===== config.mk =====
export PLATFORM = asap7
export DESIGN_NAME = mult16_seq
export DESIGN_NICKNAME = d
export VERILOG_FILES = /design/src/rtl/mult16_seq.sv
export SDC_FILE = /design/constraint.sdc
export NUM_CORES = 1
export LEC_CHECK = 0
export BUFFER_PORTS_ARGS = -buffer_cell BUFx2_ASAP7_75t_R
export CORE_UTILIZATION = 56
export CORNER = BC
export DETAILED_ROUTE_END_ITERATION = 7
export PLACE_DENSITY = 0.82
export SYNTH_ARGS = -nofsm -noshare
export SYNTH_HDL_FRONTEND = slang
export SYNTH_SLANG_ARGS = --single-unit

===== constraint.sdc =====
# times in ps, capacitances in fF
create_clock -name clock -period 560 [get_ports clock]
set_input_delay 112 -clock clock [delete_from_list [all_inputs] [get_ports clock]]
set_output_delay 112 -clock clock [all_outputs]
set_load 0.5 [all_outputs]

===== src/rtl/mult16_seq.sv =====
// Iterative unsigned shift-add multiplier: one partial-product step per clock,
// WIDTH iterations per request, product delivered on registered hi/lo.
module mult16_seq #(
    parameter int WIDTH = 16
) (
    input  logic             clock,
    input  logic             reset,
    input  logic             start,
    input  logic [WIDTH-1:0] multiplicand,
    input  logic [WIDTH-1:0] multiplier,
    output logic [WIDTH-1:0] hi,
    output logic [WIDTH-1:0] lo,
    output logic             busy,
    output logic             ready
);
    localparam int CW = $clog2(WIDTH + 1);
    localparam logic [CW-1:0] LAST_ITER = CW'(WIDTH - 1);

    localparam logic [1:0] IDLE = 2'd0;
    localparam logic [1:0] RUN  = 2'd1;
    localparam logic [1:0] DONE = 2'd2;

    logic [1:0]         state_reg, state_next;
    logic [CW-1:0]      count_reg, count_next;
    logic [2*WIDTH:0]   product_reg, product_next, product_step;
    logic [WIDTH-1:0]   mcand_reg, mcand_next;
    logic [WIDTH-1:0]   hi_reg, hi_next;
    logic [WIDTH-1:0]   lo_reg, lo_next;
    logic [WIDTH:0]     upper_sum;

    // The product MSB is always zero entering a step (previous shift zero-filled
    // it), so adding into the full upper WIDTH+1 bits keeps the carry exactly.
    always_comb begin
        upper_sum = product_reg[2*WIDTH:WIDTH];
        if (product_reg[0]) begin
            upper_sum = product_reg[2*WIDTH:WIDTH] + {1'b0, mcand_reg};
        end
        product_step = {upper_sum, product_reg[WIDTH-1:0]} >> 1;
    end

    always_comb begin
        state_next   = state_reg;
        count_next   = count_reg;
        product_next = product_reg;
        mcand_next   = mcand_reg;
        hi_next      = hi_reg;
        lo_next      = lo_reg;
        case (state_reg)
            IDLE: begin
                if (start) begin
                    state_next   = RUN;
                    mcand_next   = multiplicand;
                    product_next = {1'b0, {WIDTH{1'b0}}, multiplier};
                    count_next   = '0;
                end
            end
            RUN: begin
                product_next = product_step;
                count_next   = count_reg + CW'(1);
                if (count_reg == LAST_ITER) begin
                    state_next = DONE;
                    hi_next    = product_step[2*WIDTH-1:WIDTH];
                    lo_next    = product_step[WIDTH-1:0];
                end
            end
            DONE: begin
                state_next = IDLE;
            end
            default: begin
                state_next = IDLE;
            end
        endcase
    end

    always_ff @(posedge clock or posedge reset) begin
        if (reset) begin
            state_reg   <= IDLE;
            count_reg   <= '0;
            product_reg <= '0;
            mcand_reg   <= '0;
            hi_reg      <= '0;
            lo_reg      <= '0;
        end else begin
            state_reg   <= state_next;
            count_reg   <= count_next;
            product_reg <= product_next;
            mcand_reg   <= mcand_next;
            hi_reg      <= hi_next;
            lo_reg      <= lo_next;
        end
    end

    assign hi    = hi_reg;
    assign lo    = lo_reg;
    assign busy  = (state_reg == RUN);
    assign ready = (state_reg == DONE);
endmodule


Yosys cells after proc, flatten, opt, wreduce, memory -nomap -nowiden
Index checks and enable logic that the tools add are counted.
{ "word_totals": {"reg_bits": 88, "out_inout_bits": 34} }
{ "op_classes": {"reduce_logical": 6, "n_eq_ne": 5, "addsub": 2, "mux": 8} }
{ "ops": {"columns": ["operator", "count"], "rows": [
  ["33-bit one-hot mux with 2 select lines", 1],
  ["33-bit two-way mux", 1],
  ["17-bit by 16-bit adder with 17-bit output", 1],
  ["17-bit two-way mux", 1],
  ["5-bit one-hot mux with 2 select lines", 1],
  ["2-bit AND reduction", 4],
  ["5-bit by 1-bit adder with 5-bit output (second input constant)", 1],
  ["5-bit by 4-bit equality test with 1-bit output (second input constant)", 1],
  ["5-bit two-way mux", 1],
  ["2-bit two-way mux", 2],
  ["2-bit one-hot mux with 2 select lines", 1],
  ["2-bit by 1-bit equality test with 1-bit output (second input constant)", 1],
  ["2-bit equality test (second input constant)", 1],
  ["2-bit logical NOT", 1],
  ["2-bit by 1-bit inequality test with 1-bit output (second input constant)", 1],
  ["2-bit inequality test (second input constant)", 1],
  ["2-bit nonzero test", 1]
]} }

Longest topological paths before layout
Gate-level depths: netlist of run 1.
{ "logic_depth": {"word_depth": 3, "mapped_depth": 10, "ltp_nobuf": 10} }

Worst setup path before layout of run 1
No wires, ideal clock.
{ "synth_path": {"path_kind": "register -> register", "start": "register product_reg[16]", "end": "register product_reg[31]", "n_path_buf": 0, "path_stages_with_launch": 11, "setup_slack_ps": 291.8, "arrival_ps": 252.4, "t_required_ps": 544.3, "cell_sequence": "DFFASRHQNx1 NOR2x1 FAx1 MAJx2 MAJx2 OA21x2 OA21x2 OA211x2 OA211x2 OR3x1 OAI22x1"} }
{ "synth_via": {"elab_chain_len": 3} }
{ "synth_rtl": {"columns": ["element", "line_no", "source"], "rows": [
  ["start: declaration", "25", "logic [2*WIDTH:0] product_reg, product_next, product_step;"],
  ["start signal: assignment", "86", "product_reg <= product_next;"],
  ["17-bit by 16-bit adder with 17-bit output", "36", "upper_sum = product_reg[2*WIDTH:WIDTH] + {1'b0, mcand_reg};"],
  ["17-bit two-way mux", "35", "if (product_reg[0]) begin"],
  ["33-bit one-hot mux with 2 select lines", "48", "case (state_reg)"]
]} }
Every way passes these cells.
A chain may end at the register's enable or synchronous reset.

Worst setup path after layout of run 1
{ "layout_path": {"start": "register state_reg[1]", "end": "output port busy"} }
{ "layout_via": {"elab_chain_len": 1} }
{ "layout_rtl": {"columns": ["element", "line_no", "source"], "rows": [
  ["start: declaration", "23", "logic [1:0] state_reg, state_next;"],
  ["start signal: assignment", "84", "state_reg <= state_next;"],
  ["2-bit by 1-bit equality test with 1-bit output", "95", "assign busy = (state_reg == RUN);"],
  ["end: declaration", "13", "output logic busy,"]
]} }
Every way passes these cells.

==> flow_summary.toml, run 1 <==
[run_status]
run_status = "completed"

[hold_path]
holdCritPathClass = "reg2reg"

[timing]
fin_hold_ws_ps = 40.74
achievable-frequency_ghz = 2.446
final.setup_skew_ps = 3.850
max_slew.worst_pin.slew_ps = 266.8
setup-tns-final_ps = 0
min_period_over_period_pct = 73.00
setup_viol_count_final = 0
final-max-slew-violation-count = 0
hold_viol_final = 0
slew-limit-headroom_pct = 16.61
setup_repair_after_global_routing_missed_its_margin = "no"
post-route-worst-setup-slack_ps = 151.2
period_needed_ps = 408.8

[clock_tree]
htreeDepth = 3
post_cts.resized_instances = 0
cts_made_buffers = 9
cts_root_buffer = "BUFx4"
cts_sinks = 87
cts-hold-fix-buffers = 0
cts_tree = "built"
cts.clk_slew.worst_paths_ps = 21
worstSkewPairLatency_ps = 49
cts_max_path_buffers = 2
cts_setup_buffers = 0

[placed_design]
detailedPlacementHpwl_um = 958.1
dpl_worst_slack_ps = 201.1
globalplace.congestion = 0.5390
numPortBuffers = 68
dp_cells = 704

[route]
drc = 0
dr.max_layer_used = "M5"
detail_route.wirelength.m2_um = 492
via_count = 4907
wire_per_inst_um = 1.822
wirelength_um = 1312
vias_per_cell = 6.815
first_iter_violations = 165
routed-wl-m4_um = 126
antenna_violating_nets_post_route = 0
m3_wirelength_um = 636
detailed_router_iteration_count_before_antenna_repair = 4

[yosys]
avgSynthCellArea_um2 = 0.1490
synth-seq-area-share_pct = 44.44
synthesis.area_um2 = 74.21
synth_area_leader_cell = "DFFASRHQNx1"
post_synth_inst_count = 498
ys_warn_count = 1
ys.flop_type = "DFFASRHQNx1"
synth_top_cells_by_area = "DFFASRHQNx1, OA21x2, NAND2x1"
yosys_register_bits = 87
synth.top_cell.area_share_pct = 44.44
async_flop_share_pct = 100.0
synth_cell_type_count = 37

[pwr]
switching_portion_of_total_power_pct = 39.87
p_int_mw = 1.122
maximum_resistive_drop_on_vdd_mv = 7.167
p_switching_mw = 0.7443
report.power.total_mw = 1.867
power.density_mw_per_mm2 = 22120
static-leakage-power_nw = 41.80
pwr-share-seq_pct = 31.0
proportion_of_power_drawn_by_combinational_gates_pct = 60.9
clock_power_share_pct = 8.1

[critical_path]
end_kind = "primary output"
maximum_fanout_count_along_the_critical_path = 23
crit_required_ps = 448
timing.critical_path.cells = "NAND2x1, INVx1, BUFx3, BUFx2"
worstPathArrival_ps = 297
start_kind = "flop"
critical_path_start_end_classification = "reg2out"
slowest_stage = "NAND2x1"
timing.critical_path.slowest_cell_delay_ps = 85

[floorplan]
floorplan.initialDensity_pct = 57.17
floorplan.core_area_um2 = 129.8
die_area_um2 = 182.5
floorplan.io_pins = 69
die_h_um = 13.51
row_count = 42
fp.dieW_um = 13.51

[grt]
track_usage_pct = 9.202
first_global_vias = 4585
grt_max_degree = 62
grt-ovfl-total = 0
grt_pass1_wl_um = 2155

[job]
max-cap-violations = 0

[final_layout]
stdcell_count = 720
largest_register_ff_count = 32
area_growth_syn_to_layout_pct = 13.69
antenna_cells = 0
drive_above_1_share_pct = 36.64
nets = 667
[cells in the mapped netlist, drive strengths merged, types with 5 or more instances]
master     instances
NAND2             53
OR2               12
XNOR2             13
INV               54
MAJ               14
AND2              11
OAI22              8
OAI21             12
XOR2              20
AO32               9
BUF               34
OR3               11
AO21              22
DFFASRHQN         87
NOR2              21
OA211              5
OA21              68
AOI22             15
[critical path: cells and delay by family, from the launching register on]
| kind | cells | cell delay [ps] |
|---|---|---|
| buffers and inverters | 3 | 76 |
| DFF | 1 | 75 |
| and+or+nand+nor | 1 | 85 |
[per-stage QoR]
step	util, %	instance area [um^2]
after floorplan	-	77.97
after global placement	63.61	82.58
after detailed placement	63.61	82.58
after CTS	64.99	84.37
after global routing	64.99	84.37
final	64.99	84.37
[logic make-up (layout without fill, tap and decap cells)]
group,count (synthesis),count (layout),synth area share [%]
DFF,87,87,44.44
other,1,87,0.05894
xor gates and xnor gates,33,33,7.191
AOI/OAI and AO/OA,152,152,23.42
adders and majority gates,15,15,2.750
and+or+nand+nor,122,122,14.91
buffers and inverters,88,140,7.230
[layout by cell type (no fill, tap or decap), drive strengths merged]
master / instances
AND2: 11
AND3: 3
AND4: 4
AO21: 22
AO22: 1
AO31: 1
AO32: 9
AOI21: 4
AOI211: 3
AOI22: 15
BUF: 81
DFFASRHQN: 87
FA: 1
INV: 59
MAJ: 14
NAND2: 53
NAND3: 3
NOR2: 21
NOR3: 1
OA21: 68
OA211: 5
OA22: 1
OA221: 1
OA222: 1
OA31: 1
OAI21: 12
OAI22: 8
OR2: 12
OR3: 11
OR4: 3
TIEHI: 87
XNOR2: 13
XOR2: 20
[power groups by stage]
stage / clock [mW] / sequential [mW] / combinational (mW)
2_1_floorplan: 0 / 0.532 / 1.08
3_3_place_gp: 0 / 0.583 / 1.12
3_5_place_dp: 0 / 0.585 / 1.13
4_1_cts: 0.153 / 0.579 / 1.14
5_1_grt: 0.159 / 0.588 / 1.18
6_report: 0.151 / 0.579 / 1.14
[path summary, 6_finish.rpt]
check / start / end / slack (ps) / cells past startpoint
max: state_reg[1] / busy / 151 / 4
min: count_reg[4] / count_reg[4] / 41 / 1
max reg2reg: state_reg[1] / hi[4] / 187 / 5
min reg2reg: count_reg[4] / count_reg[4] / 41 / 1
max in group asynchronous: reset / product_reg[25] / 379 / 3
min in group asynchronous: reset / mcand_reg[2] / 91 / 2
[routing by layer]
metal / track usage (%) / up-vias
M1: - / 1838
M2: 21.57 / 2703
M3: 17.66 / 317
M4: 2.561 / 49
M5: 3.717 / 0
M6: 0 / 0
M7: 0 / -
[area by class of cell]
cell class	instances	area, um^2
fillers	687	45.45
multi-input cells	322	35.82
flip-flops and latches	87	32.98
repair buffers	70	5.132
tie cells	87	3.805
well taps	84	2.449
inverters	54	2.391
clock buffers	11	1.327
clock inverters	5	0.4666
Power figures use the tool's default switching activity.
==> run 2: changes to the inputs <==
CORE_UTILIZATION = 53   (was 56)
PLACE_DENSITY = 0.81   (was 0.82)
clock period = 345 ps   (was 560 ps; I/O delays follow)
==> flow_summary.toml, run 2 (synthesis gave the netlist of run 1 again) <==
[final_layout]
mostFrequentLayoutCells = "DFFASRHQNx1, TIEHIx1, BUFx2, OA21x2, NAND2x1"
ff_latch_area_um2 = 32.98
largest_register_ff_count = 32
fillCellCount = 667
antenna_cells = 0
multiInputGateArea_um2 = 35.82
drive_above_1_share_pct = 37.62
area_growth_syn_to_layout_pct = 15.27
stdcell_count = 732
nets = 677

[route]
via_count = 4997
first_iter_violations = 83
drc = 0
m3_wirelength_um = 668
wirelength_um = 1349
routed-wl-m4_um = 144
antenna_violating_nets_post_route = 0
vias_per_cell = 6.827
detail_route.wirelength.m2_um = 490
detailed_router_iteration_count_before_antenna_repair = 3
wire_per_inst_um = 1.843

[grt]
grt-ovfl-total = 0
grt_pass1_wl_um = 2249
first_global_vias = 4680
grt_max_degree = 88
track_usage_pct = 9.008

[timing]
setup_viol_count_final = 0
hold_viol_final = 0
period_needed_ps = 281.8
min_period_over_period_pct = 81.67
setup_repair_after_global_routing_missed_its_margin = "no"
max_slew.worst_pin.slew_ps = 126.7
final.setup_skew_ps = 3.771
post-route-worst-setup-slack_ps = 63.23
setup-tns-final_ps = 0
final-max-slew-violation-count = 0
achievable-frequency_ghz = 3.549
slew-limit-headroom_pct = 60.41

[placed_design]
detailedPlacementHpwl_um = 990.3
dpl_worst_slack_ps = 66.39
numPortBuffers = 68
globalplace.congestion = 0.5592
dp_cells = 716

[clock_tree]
cts-hold-fix-buffers = 0
htreeDepth = 3
cts_tree = "built"
cts_setup_buffers = 0
cts_sinks = 87
post_cts.resized_instances = 0
worstSkewPairLatency_ps = 50
cts.clk_slew.worst_paths_ps = 20
cts_made_buffers = 9
cts_root_buffer = "BUFx4"
cts_max_path_buffers = 2

[pwr]
power.density_mw_per_mm2 = 35670
static-leakage-power_nw = 43.13
maximum_resistive_drop_on_vdd_mv = 11.73

[critical_path]
slowest_stage = "DFFASRHQNx1"
crit_required_ps = 380
critical_path_start_end_classification = "reg2reg"
end_kind = "flop"
worstPathArrival_ps = 317
timing.critical_path.cells = "NOR2x1, FAx1, MAJx2, MAJx2, OA21x2, OA21x2, OA211x2, OA211x2, OR3x1, OAI22x1"
reg2reg_slack_ps = 63
timing.critical_path.slowest_cell_delay_ps = 56
start_kind = "flop"
maximum_fanout_count_along_the_critical_path = 4

[run_status]
run_status = "completed"

[floorplan]
fp.dieW_um = 13.83
die_area_um2 = 191.4
floorplan.core_area_um2 = 136.7
floorplan.io_pins = 69
row_count = 43
floorplan.initialDensity_pct = 54.30
die_h_um = 13.83

[hold_path]
holdCritPathClass = "in2reg"

[job]
max-cap-violations = 0
run 2: through the flow:
| stage | instance area (um^2) | hold WS, ps | util, % | total power, mW |
|---|---|---|---|---|
| 6_report | 85.54 | 30.58 | 62.59 | 3.051 |
| 5_1_grt | 85.54 | 28.22 | 62.59 | 3.158 |
| 3_5_place_dp | 83.63 | 39.85 | 61.19 | 2.798 |
| 2_1_floorplan | 77.97 | 38.36 | - | 2.614 |
| 3_3_place_gp | 83.63 | 39.29 | 61.19 | 2.768 |
| 4_1_cts | 85.54 | 28.74 | 62.59 | 3.053 |
run 2: per-layer routing:
layer	global-route usage [%]	vias up	share of wire (%)
M4	2.948	49	11
M6	0	0	0
M2	20.60	2754	36
M5	3.377	0	3.3
M3	17.48	335	50
M1	-	1859	-
M7	0	-	0
run 2: critical path: cells and delay by family, from the launching register on:
| kind | cells | cell delay, ps |
|---|---|---|
| flip-flops | 1 | 56 |
| AND/OR/NAND/NOR | 2 | 41 |
| adder cells (fa/ha/maj) | 3 | 69 |
| AO/OA/AOI/OAI | 5 | 101 |
run 2: worst paths after layout:
| kind | from | endpoint | cells past startpoint |
|---|---|---|---|
| max | product_reg[16] | product_reg[31] | 10 |
| min | multiplicand[12] | mcand_reg[12] | 3 |
| max reg2reg | product_reg[16] | product_reg[31] | 10 |
| min reg2reg | count_reg[4] | count_reg[4] | 1 |
| max in group asynchronous | reset | lo[13] | 3 |
| min in group asynchronous | reset | hi[3] | 3 |
run 2: final cells by class:
class	count	share of cell area, %
clock buffer	13	1.909
tap	86	2.932
tie	87	4.449
multi-input combinational	322	41.88
inverter	54	2.795
clock inverter	3	0.3238
sequential	87	38.55
timing repair buffer	80	7.159
run 2: where the power goes:
| part | switching (mW) | internal, mW | total [mW] |
|---|---|---|---|
| clock | 0.136 | 0.124 | 0.260 |
| combinational | 0.838 | 1.03 | 1.87 |
| sequential | 0.236 | 0.688 | 0.923 |
| total | 1.21 | 1.84 | 3.05 |
==> run 3: changes to the inputs <==
ABC_AREA = 1   (was not set)
CORE_UTILIZATION = 54   (was 53)
PLACE_DENSITY = 0.82   (was 0.81)
clock period = 230 ps   (was 345 ps; I/O delays follow)
==> flow_summary.toml, run 3 <==
[run_status]
run_status = "completed"

[job]
max-cap-violations = 0

[grt]
grt_max_degree = 42
first_global_vias = 5141
grt-ovfl-total = 0
grt_pass1_wl_um = 2482
track_usage_pct = 9.270

[timing]
max_slew.worst_pin.slew_ps = 83.00
setup_repair_after_global_routing_missed_its_margin = "no"
period_needed_ps = 219.9
slew-limit-headroom_pct = 74.06
setup_viol_count_final = 0
achievable-frequency_ghz = 4.547
setup-tns-final_ps = 0
final-max-slew-violation-count = 0
min_period_over_period_pct = 95.62
final.setup_skew_ps = 3.674
hold_viol_final = 0

[floorplan]
floorplan.core_area_um2 = 148.3
fp.dieW_um = 14.28
floorplan.initialDensity_pct = 54.94
floorplan.io_pins = 69
die_area_um2 = 204.0
row_count = 45
die_h_um = 14.28

[critical_path]
critical_path_start_end_classification = "reg2reg"
reg2reg_slack_ps = 10
start_kind = "flop"
end_kind = "flop"
crit_required_ps = 265
worst_r2r_path_cells = 10
worstPathArrival_ps = 255
maximum_fanout_count_along_the_critical_path = 3
timing.rr.start = "mcand_reg[0]"
r2r-end = "hi[5]"

[placed_design]
globalplace.congestion = 0.5919
numPortBuffers = 68
detailedPlacementHpwl_um = 1152

[clock_tree]
cts_made_buffers = 9
cts_root_buffer = "BUFx4"
cts-hold-fix-buffers = 0
cts.clk_slew.worst_paths_ps = 20
cts_tree = "built"
cts_sinks = 87
worstSkewPairLatency_ps = 50
cts_max_path_buffers = 2
htreeDepth = 3

[hold_path]
holdCritPathClass = "in2async"

[route]
via_count = 5474
m3_wirelength_um = 764
wirelength_um = 1491
antenna_violating_nets_post_route = 0
routed-wl-m4_um = 144
vias_per_cell = 6.524
detailed_router_iteration_count_before_antenna_repair = 3
detail_route.wirelength.m2_um = 524
wire_per_inst_um = 1.777
dr.max_layer_used = "M5"
drc = 0
first_iter_violations = 135

[pwr]
report.power.total_mw = 4.180
power.density_mw_per_mm2 = 44940
maximum_resistive_drop_on_vdd_mv = 10.50
static-leakage-power_nw = 44.83

[final_layout]
nets = 780
drive_above_1_share_pct = 26.03
largest_register_ff_count = 32
area_growth_syn_to_layout_pct = 14.18
antenna_cells = 0
mostFrequentLayoutCells = "DFFASRHQNx1, TIEHIx1, NOR2x1, INVx1, BUFx2"
fillCellCount = 765

[yosys]
largest_family_of_logic_cells_by_synthesized_area = "compound AO/OA/AOI/OAI gates"
synth-seq-area-share_pct = 40.49
synth_commonest_cells = "DFFASRHQNx1, NOR2x1, INVx1"
async_flop_share_pct = 100.0
avgSynthCellArea_um2 = 0.1376
synth_simple_gate_area_share_pct = 19.17
synth_area_leader_cell = "DFFASRHQNx1"
synth_top_cells_by_area = "DFFASRHQNx1, NOR2x1, AO21x1"
ys_warn_count = 1
synth.top_cell.area_share_pct = 40.49
compound_cell_area_share_of_the_yosys_netlist_pct = 24.66
synth_cell_type_count = 34
post_synth_inst_count = 592
synthesis.area_um2 = 81.46
ys.flop_type = "DFFASRHQNx1"
most_used_standard_cell_by_instance_count_after_synthesis = "DFFASRHQNx1"
yosys_register_bits = 87
xor_xnor_share_of_the_synthesized_area_pct = 5.602
post_synth_fa_ha_maj_area_fraction_pct = 0.2506
==> run 3: timing repair <==
action | in CTS | in global routing
setup buffers | 0 | 1
setup endpoints to repair | 0 | 2
gates resized for setup | 0 | 1
==> run 3: worst max-delay path, stage by stage (launching register included) <==
cell and delay, ps:
DFFASRHQNx1 47, NOR2x1 18, FAx1 24, INVx1 11, NAND2x1 15, NOR2x1 11
OAI21x1 17, XOR2x2 29, AOI21x1 10, NOR2x1 10, AO21x2 13
==> run 3: how the worst max path moves through the flow <==
stage	start	endpoint	depth (start not counted)
floorplan	product_reg[16]	hi[5]	10
global placement	mcand_reg[0]	hi[5]	10
detailed placement	mcand_reg[0]	hi[5]	10
CTS	state_reg[0]	busy	3
global route	mcand_reg[0]	hi[5]	10
finish	mcand_reg[0]	hi[5]	10
==> run 3: cell type report <==
cell class,instances,area [um^2],area share (%)
clock buffer,12,1.239,1.332
clock inverter,4,0.3499,0.3762
inverter,77,3.455,3.715
multi-input combinational,381,40.53,43.58
sequential,87,32.98,35.46
tap,90,2.624,2.822
tie,87,3.805,4.092
timing repair buffer,101,8.019,8.622
==> run 3: per-stage QoR <==
stage,std cells,utilization (%),setup slack (ps),cell area (um^2),hold WS [ps]
floorplan,678,-,9.634,85.22,43.64
global placement,822,61.55,16.33,91.27,45.27
detailed placement,822,61.55,12.54,91.27,45.76
CTS,838,62.63,2.941,92.86,4.905
global route,839,62.72,1.046,93.01,3.526
finish,839,62.72,10.07,93.01,5.995
==> run 3: power by group <==
group / switching, mW / leakage [nW] / total [mW] / internal, mW
clock network: 0.203 / 1.19 / 0.339 / 0.136
registers: 0.207 / 9.88 / 1.16 / 0.955
logic: 1.48 / 33.8 / 2.68 / 1.20
total: 1.89 / 44.8 / 4.18 / 2.29
==> run 3: kinds of logic after synthesis <==
logic type,Yosys count
DFF,87
other,1
and+or+nand+nor,167
AOI/OAI and AO/OA,185
xor gates and xnor gates,28
buffers and inverters,123
adders and majority gates,1
==> run 3: routing by layer <==
| metal | track usage [%] | vias to the layer above |
|---|---|---|
| M7 | 0 | - |
| M6 | 0 | 0 |
| M5 | 3.228 | 0 |
| M4 | 2.543 | 61 |
| M3 | 18.64 | 319 |
| M2 | 20.90 | 2992 |
| M1 | - | 2102 |
